### config.mk
export PLATFORM = ihp-sg13g2
export DESIGN_NAME = gps_gate_counter
export DESIGN_NICKNAME = d
export VERILOG_FILES = /design/src/rtl/gps_counter_pkg.sv /design/src/rtl/pps_edge_sync.sv /design/src/rtl/gps_gate_counter.sv
export SDC_FILE = /design/constraint.sdc
export NUM_CORES = 1
export LEC_CHECK = 0
export ABC_AREA = 0
export BUFFER_PORTS_ARGS = -buffer_cell sg13g2_buf_2
export CAP_MARGIN = 20
export CORE_MARGIN = 24
export CORE_UTILIZATION = 59
export CTS_CLUSTER_SIZE = 5
export DETAILED_ROUTE_END_ITERATION = 10
export PLACE_DENSITY_LB_ADDON = 0.15
export SYNTH_ARGS = -nofsm -noshare
export SYNTH_HDL_FRONTEND = slang
export SYNTH_SLANG_ARGS = --single-unit
### constraint.sdc
create_clock -name system_clk -period 1.5 [get_ports system_clk]
set_input_delay 0.3 -clock system_clk [delete_from_list [all_inputs] [get_ports system_clk]]
set_output_delay 0.3 -clock system_clk [all_outputs]
set_load 0.005 [all_outputs]
### src/rtl/gps_counter_pkg.sv
// Shared encodings and default widths for the GPS-disciplined gate counter.
package gps_counter_pkg;

    typedef enum logic {
        SYNC_WAIT = 1'b0,
        GATE      = 1'b1
    } state_e;

    localparam int DEF_CNT_W  = 32;
    localparam int DEF_GATE_W = 5;

endpackage

### src/rtl/pps_edge_sync.sv
// PPS synchroniser chain with a registered rising-edge pulse.
module pps_edge_sync #(
    parameter int SYNC_STAGES = 2
) (
    input  logic clk_i,
    input  logic rst_ni,
    input  logic pps_i,
    output logic pps_edge_o
);

    // Top bit of the chain is the previous synchronised sample.
    logic [SYNC_STAGES:0] sync_q;
    logic                 edge_q;

    always_ff @(posedge clk_i) begin
        if (!rst_ni) begin
            sync_q <= '0;
            edge_q <= 1'b0;
        end else begin
            sync_q <= {sync_q[SYNC_STAGES-1:0], pps_i};
            edge_q <= sync_q[SYNC_STAGES-1] & ~sync_q[SYNC_STAGES];
        end
    end

    assign pps_edge_o = edge_q;

endmodule

### src/rtl/gps_gate_counter.sv
// GPS-gated frequency counter with result handshake.
// Optional missing-PPS watchdog enabled by defining PPS_WATCHDOG_EN.
module gps_gate_counter
    import gps_counter_pkg::*;
#(
    parameter int CNT_W          = DEF_CNT_W,
    parameter int GATE_W         = DEF_GATE_W,
    parameter int SYNC_STAGES    = 2,
    parameter int TIMEOUT_CYCLES = 110000000
) (
    input  logic              system_clk,
    input  logic              system_rst_n,
    input  logic              pps_in,
    input  logic              enable,
    input  logic [GATE_W-1:0] gate_len,
    output logic [CNT_W-1:0]  result_count,
    output logic [GATE_W-1:0] result_gates,
    output logic              result_saturated,
    output logic              result_valid,
    input  logic              result_ack,
    output logic              result_overrun,
    output logic              pps_lost,
    output logic              pps_edge
);

    localparam logic [CNT_W-1:0] CNT_MAX = '1;
    localparam logic [CNT_W-1:0] CNT_ONE = CNT_W'(1);

    state_e            state_q, state_d;
    logic [CNT_W-1:0]  cnt_q, cnt_d;
    logic              sat_q, sat_d;
    logic [GATE_W-1:0] gcnt_q, gcnt_d;
    logic [GATE_W-1:0] len_q, len_d;
    logic [CNT_W-1:0]  rcnt_q, rcnt_d;
    logic [GATE_W-1:0] rgates_q, rgates_d;
    logic              rsat_q, rsat_d;
    logic              valid_q, valid_d;
    logic              ovr_q, ovr_d;
    logic              new_res;
    logic              timeout;

    pps_edge_sync #(
        .SYNC_STAGES(SYNC_STAGES)
    ) u_sync (
        .clk_i     (system_clk),
        .rst_ni    (system_rst_n),
        .pps_i     (pps_in),
        .pps_edge_o(pps_edge)
    );

`ifdef PPS_WATCHDOG_EN
    localparam int WD_W = $clog2(TIMEOUT_CYCLES + 1);
    localparam logic [WD_W-1:0] WD_LAST = WD_W'(TIMEOUT_CYCLES - 1);

    logic [WD_W-1:0] wd_q;
    logic            lost_q;

    // Counts cycles since the last edge while a gate is open.
    assign timeout = (state_q == GATE) && enable && !pps_edge
                     && (wd_q == WD_LAST);

    always_ff @(posedge system_clk) begin
        if (!system_rst_n) begin
            wd_q   <= '0;
            lost_q <= 1'b0;
        end else begin
            if (pps_edge || state_q != GATE) wd_q <= '0;
            else                             wd_q <= wd_q + WD_W'(1);
            if (pps_edge)     lost_q <= 1'b0;
            else if (timeout) lost_q <= 1'b1;
        end
    end

    assign pps_lost = lost_q;
`else
    logic unused_timeout;
    assign unused_timeout = ^TIMEOUT_CYCLES;
    assign timeout        = 1'b0;
    assign pps_lost       = 1'b0;
`endif

    always_comb begin
        state_d = state_q;
        cnt_d   = cnt_q;
        sat_d   = sat_q;
        gcnt_d  = gcnt_q;
        len_d   = len_q;
        new_res = 1'b0;
        if (!enable) begin
            state_d = SYNC_WAIT;
            cnt_d   = '0;
            sat_d   = 1'b0;
            gcnt_d  = '0;
        end else begin
            case (state_q)
                SYNC_WAIT: begin
                    if (pps_edge) begin
                        state_d = GATE;
                        cnt_d   = CNT_ONE;
                        sat_d   = 1'b0;
                        gcnt_d  = '0;
                        len_d   = gate_len;
                    end
                end
                GATE: begin
                    if (cnt_q == CNT_MAX) sat_d = 1'b1;
                    else                  cnt_d = cnt_q + CNT_ONE;
                    if (pps_edge) begin
                        if (gcnt_q != len_q) begin
                            gcnt_d = gcnt_q + GATE_W'(1);
                        end else begin
                            // Back-to-back restart: this edge opens the next gate.
                            new_res = 1'b1;
                            cnt_d   = CNT_ONE;
                            sat_d   = 1'b0;
                            gcnt_d  = '0;
                            len_d   = gate_len;
                        end
                    end else if (timeout) begin
                        state_d = SYNC_WAIT;
                        cnt_d   = '0;
                        sat_d   = 1'b0;
                        gcnt_d  = '0;
                    end
                end
                default: state_d = SYNC_WAIT;
            endcase
        end
    end

    always_comb begin
        rcnt_d   = rcnt_q;
        rgates_d = rgates_q;
        rsat_d   = rsat_q;
        valid_d  = valid_q;
        ovr_d    = ovr_q;
        if (new_res) begin
            rcnt_d   = cnt_q;
            rgates_d = len_q;
            rsat_d   = sat_q | (cnt_q == CNT_MAX);
            valid_d  = 1'b1;
            ovr_d    = valid_q & ~result_ack;
        end else if (result_ack && valid_q) begin
            valid_d = 1'b0;
            ovr_d   = 1'b0;
        end
    end

    always_ff @(posedge system_clk) begin
        if (!system_rst_n) begin
            state_q  <= SYNC_WAIT;
            cnt_q    <= '0;
            sat_q    <= 1'b0;
            gcnt_q   <= '0;
            len_q    <= '0;
            rcnt_q   <= '0;
            rgates_q <= '0;
            rsat_q   <= 1'b0;
            valid_q  <= 1'b0;
            ovr_q    <= 1'b0;
        end else begin
            state_q  <= state_d;
            cnt_q    <= cnt_d;
            sat_q    <= sat_d;
            gcnt_q   <= gcnt_d;
            len_q    <= len_d;
            rcnt_q   <= rcnt_d;
            rgates_q <= rgates_d;
            rsat_q   <= rsat_d;
            valid_q  <= valid_d;
            ovr_q    <= ovr_d;
        end
    end

    assign result_count     = rcnt_q;
    assign result_gates     = rgates_q;
    assign result_saturated = rsat_q;
    assign result_valid     = valid_q;
    assign result_overrun   = ovr_q;

endmodule

# Word level (Yosys, flattened, before mapping)
# Cells that the tools add are included.
# word_totals
reg_bits,88
input_bits,10
output_inout_bits,42
wordCells,57
# classes
addsub,2
eq_ne,5
n_mux,27
bitwise_logic,6
reduce_logical,5
# op_table
operator,count
$mux 32,4
$pmux 32 s2,1
$add 32x1->32 const B,1
$eq 32x32->1 const B,1
$mux 5,6
$pmux 5 s2,2
$mux 1,12
$add 5x1->5 const B,1
$ne 5x5->1,1
$ne 2x1->1 const B,2
$pmux 1 s2,2
$reduce_and 2->1,2
$reduce_and 4->1,1
$not 1->1,3
$and 1x1->1,2
$ne 2x2->1 const B,1
$reduce_bool 2->1,1
$logic_and 1x1->1,1
$or 1x1->1,1

# Depth between registers and ports, before layout
# depth
word_depth,6
ltp_mapped,9
ltp_nobuf,5

# Hierarchy
# A second synthesis with hierarchy kept.
# unflattened
cells_unflattened,476
area_unflattened_um2,8258.8
# by_module_without_submodules
mod,n_inst,cells_per_inst,area_per_inst_um2,seq_area_each_um2
gps_gate_counter,1,467,8013.9,4115.1
pps_edge_sync,1,9,244.9,196.0

# Worst setup path before layout
# Ideal clock, no wire load.
# synth_path
path_type,register -> register
startpoint,reg cnt_q[21]
endpoint,reg cnt_q[19]
setup_ps,128
arrival_ps,1170
required_ps,1372
slack_ps,203
path_stages_with_launch,9
path_buffers,3
period_less_slack_ps,1297
cell_sequence,dfrbpq_1 buf_8 and4_2 nand4_1 buf_4 nor4_2 buf_8 o21ai_1 o21ai_1
# synth_via
elab_chain_cells,5
# synth_rtl
item,line,text
"start, declared",gps_gate_counter.sv:30,"logic [CNT_W-1:0] cnt_q, cnt_d;"
"start signal, assigned",gps_gate_counter.sv:163,cnt_q <= cnt_d;
$eq 32x32->1 *,gps_gate_counter.sv:106,if (cnt_q == CNT_MAX) sat_d = 1'b1;
$mux 32 *,gps_gate_counter.sv:106,
$mux 32,gps_gate_counter.sv:109,if (gcnt_q != len_q) begin
$mux 32 *,gps_gate_counter.sv:108,if (pps_edge) begin
$pmux 32 s2 *,gps_gate_counter.sv:95,case (state_q)
# Mark *: on every way between the ends. The rest lies on a longest branch, timed or not.
# A chain may end at the register's enable or synchronous reset.

# Worst setup path in the final report
# layout_path
startpoint,reg gcnt_q[1]
endpoint,reg cnt_q[1]
# layout_via
elab_chain_cells,4
# layout_rtl
item,line,text
"start, declared",gps_gate_counter.sv:32,"logic [GATE_W-1:0] gcnt_q, gcnt_d;"
"start signal, assigned",gps_gate_counter.sv:165,gcnt_q <= gcnt_d;
$ne 5x5->1,gps_gate_counter.sv:109,
$mux 32,gps_gate_counter.sv:109,
$mux 32,gps_gate_counter.sv:108,
$pmux 32 s2,gps_gate_counter.sv:95,
# No other way between the ends.

==> summary.md <==
| Metric | Value |
|---|---|
| Die width | between 150 and 200 um |
| Max-fanout violation count | 1 |
| Sw power | 687 uW |
| Max cap viols | 0 |
| H-Tree Depth | 4 |
| Placer Congestion | between 0.4 and 0.5 |
| Vias in the first global route | roughly 4,000 |
| WL per Instance | 23.5 um |
| Syn avg cell area | approximately 17 sq um |
| Mapped cell area | 8660 sq um |
| Synth warn | 1 |
| DR vias | ~4,000 |
| DR iter-0 viols | roughly 330 |
| Status | finished with violations |
| Gate power share | 2.2% |
| Row count | 31 |
| Largest family of logic cells by synthesized area | simple AND/OR/NAND/NOR gates |
| Compound-Gate Fraction of Synth Area | about a tenth |
| Area grow syn2layout | 16.9% |
| Clk_skew | 0.0165 ns |
| Failing checks | fanout limit |
| Pins Over Slew Limit | 0 |
| Slew Limit Headroom | ~87% |
| RSZ-0062 raised after global routing | false |
| Sw frac | 14.6% |
| Achievable Freq | between 700 and 800 MHz |
| Post-synthesis instance total | 506 |
| DP Wirelength | roughly 13,000 um |
| Tcrit/Tclk final | 93.1% |
| Pleak | 0.304 uW |
| Synth cell types | 38 |
| Share of layout cells above drive strength 1 | 13.5% |
| DR vias/cell | 5.89 |
| Filler instances | 666 |
| # IOs | 52 |
| Critical path fanouts, max | 6 |
| Drc violations | 0 |
| Setup_tns | 0 ns |
| Worst-case clock buffer depth | 2 |
| First-pass GRT wire length | 25,800 um |
| Gr ovfl total | 0 |
| Largest net degree at the start of global routing | 17 |
| N_diodes | 0 |
| Flop pwr share | 67.5% |
| Fin cells | 682 |
| DP Cell Count | 653 |
| Least-Margin Pin Slew | 0.323 ns |
| Initial core utilization | approximately three fifths |
| Peak VDD IR | 7.13 mV |
| Worst-skew pair later-pin latency | roughly 0.35 ns |
| #FFs+latches synth | ~90 |
| # clock sinks | 88 |
| Int Pwr | just over 4000 uW |
| Min Tclk post-route | 1.40 ns |
| Setup CP Type | register to register |
| Die Area | between 20,000 and 30,000 sq um |
| CTS tree | done |
| Crit path capture type | register |
| Register area share after synthesis | 49.8% |
| Post-detailed-routing wire length | 16,000 um |
| Post-route antenna net violation count | 0 |
| Hold Path Class | input pin to register |
| Core area | 14,200 sq um |
| Clock transition at the registers of the reported paths | 0.04 ns |
| Initial antenna violation count | 0 |
| CP required | 1.73 ns |
| IO buf count | 50 |
| Worst hold slack | between 0.1 and 0.15 ns |
| Final Hold Viols | 0 |
| Clock power share | 30.3% |
| Simple-gate share of the synthesized area | 22.4% |
| Final net count | 686 |
| Post-synthesis xor/xnor area fraction | between 1.5 and 2% |
| Power density cells | roughly 470 nW/um^2 |
| Die height | 169 um |
| Total CTS buffers | 17 |
| Clock Tree Root | buf_4 |
| Final Setup Violations | 0 |
| Drt pass-1 iters | 4 |
| Tap cells | 0 |
| Post-synthesis mux area share | under 10% |
| Startpoint Class | register |
| CTS Hold Bufs | 0 |
| GRT Util Overall | 7.79% |
| Worst path arrival time | between 1.5 and 2 ns |
[layout make-up]
class | instances | area, sq um | share of cell area (%)
clock buffers | 17 | 392 | 3.87
clock inverters | 8 | 43.5 | 0.430
inverters | 19 | 103 | 1.02
multi-input cells | 344 | 3640 | 36.0
flip-flops and latches | 88 | 4310 | 42.6
tie cells | 89 | 646 | 6.38
repair buffers | 117 | 982 | 9.70
[state kept, by name (all words and copies together) (netlist names), 3 cells and up]
signal and cells:
len_q 5, u_sync.sync_q 3, cnt_q 32, result_gates 5
gcnt_q 5, result_count 32
[repair_timing]
| action | 4_1_cts | 5_1_grt |
|---|---|---|
| setup buffers | 0 | 4 |
| gates resized for setup | 0 | 5 |
| endpoints found under the setup margin | 0 | 22 |
[synthesized netlist by cell type]
| cell | instances | area, sq um |
|---|---|---|
| buf_4 | 9 | 131 |
| and4_1 | 11 | 160 |
| nor2b_1 | 5 | 45.4 |
| nor3_2 | 1 | 16.3 |
| inv_1 | 19 | 103 |
| buf_1 | 18 | 131 |
| xnor2_1 | 5 | 72.6 |
| buf_2 | 19 | 172 |
| nor4_1 | 6 | 65.3 |
| a22oi_1 | 5 | 54.2 |
| mux2_2 | 1 | 20.0 |
| xor2_1 | 5 | 72.6 |
| a21oi_1 | 32 | 290 |
| nand2_2 | 1 | 10.9 |
| dfrbpq_1 | 88 | 4310 |
| mux2_1 | 36 | 653 |
| buf_8 | 7 | 165 |
| nor2_1 | 23 | 167 |
| nor4_2 | 2 | 43.5 |
| nor2b_2 | 1 | 12.7 |
| nand4_1 | 19 | 207 |
| and3_1 | 1 | 12.7 |
| or4_1 | 1 | 14.5 |
| a21o_1 | 1 | 12.7 |
| nand3_1 | 24 | 218 |
| nand3b_1 | 6 | 76.2 |
| tiehi | 1 | 7.26 |
| nand2_1 | 33 | 240 |
| and2_1 | 44 | 399 |
| a221oi_1 | 2 | 29.0 |
| or2_1 | 3 | 27.2 |
| or3_1 | 1 | 12.7 |
| o21ai_1 | 53 | 481 |
| tielo | 1 | 7.26 |
| nand2b_1 | 2 | 18.1 |
| nor3_1 | 17 | 154 |
| and4_2 | 2 | 32.7 |
| or2_2 | 1 | 10.9 |
[power groups by stage]
stage / Sequential, uW / Clock (uW) / Combinational [uW]
CTS: 3180 / 1460 / 98.6
global placement: 3220 / 0 / 95.7
global route: 3180 / 1550 / 120
finish: 3180 / 1430 / 105
detailed placement: 3220 / 0 / 98.5
floorplan: 3220 / 0 / 72.8
[kinds of logic (layout without fill, tap and decap cells)]
kind of cell | Yosys count | in the layout
compound gates | 93 | 93
xor+xnor | 10 | 10
buf+inv | 72 | 161
flops | 88 | 88
mux | 37 | 37
other cells | 2 | 89
simple gates | 204 | 204
[metrics by stage]
stage	utilization, %	cell area [sq um]	total power, uW	worst slack [ns]
floorplan	-	9290	3290	0.203
global placement	68.0	9630	3310	0.0411
detailed placement	68.0	9630	3320	0.0444
CTS	71.0	10100	4740	0.0145
global route	71.4	10100	4850	0.00444
finish	71.4	10100	4710	0.104
[critical path, cell delays in order, from the launching register on]
cell and delay (ns):
dfrbpq_1 0.23, xnor2_1 0.11, and4_1 0.18, buf_1 0.15, a21oi_1 0.18, buf_2 0.14
buf_4 0.10, a21oi_1 0.10, o21ai_1 0.08
[cell usage in the layout (no fill, tap or decap), types with 2 or more instances in the layout]
cell / synthesis / layout
nand3b_1: 6 / 6
nand4_1: 19 / 19
nor3_2: 1 / 2
and4_1: 11 / 11
nand2b_1: 2 / 2
inv_1: 19 / 27
nor2_1: 23 / 23
a22oi_1: 5 / 5
nor4_2: 2 / 2
a221oi_1: 2 / 2
nor2b_1: 5 / 5
mux2_1: 36 / 36
nor4_1: 6 / 6
o21ai_1: 53 / 53
buf_4: 9 / 4
or2_1: 3 / 3
buf_8: 7 / 16
buf_1: 18 / 53
and2_1: 44 / 44
nand2_1: 33 / 33
tiehi: 1 / 88
nor3_1: 17 / 16
xor2_1: 5 / 5
dfrbpq_1: 88 / 88
and4_2: 2 / 2
a21oi_1: 32 / 31
xnor2_1: 5 / 5
nand3_1: 24 / 24
buf_2: 19 / 61
[per-layer routing]
layer	vias to the layer above	wire length (um)	global-route usage, %
Metal5	-	16	0
Metal2	1770	8440	20.0
Metal4	2	958	0.408
Metal3	160	6610	11.7
Metal1	2087	-	-
[worst paths after layout]
path                          startpoint                            to  slack [ns]  depth (start not counted)
max               gcnt_q[1]$_SDFFE_PN0P_         cnt_q[1]$_SDFFE_PN0P_        0.10                          8
min                               pps_in   u_sync.sync_q[0]$_SDFF_PN0_        0.11                          2
max reg2reg       gcnt_q[1]$_SDFFE_PN0P_         cnt_q[1]$_SDFFE_PN0P_        0.10                          8
min reg2reg  u_sync.sync_q[2]$_SDFF_PN0_  u_sync.pps_edge_o$_SDFF_PN0_        0.25                          1
No activity file was read; power rests on OpenSTA's default activity.
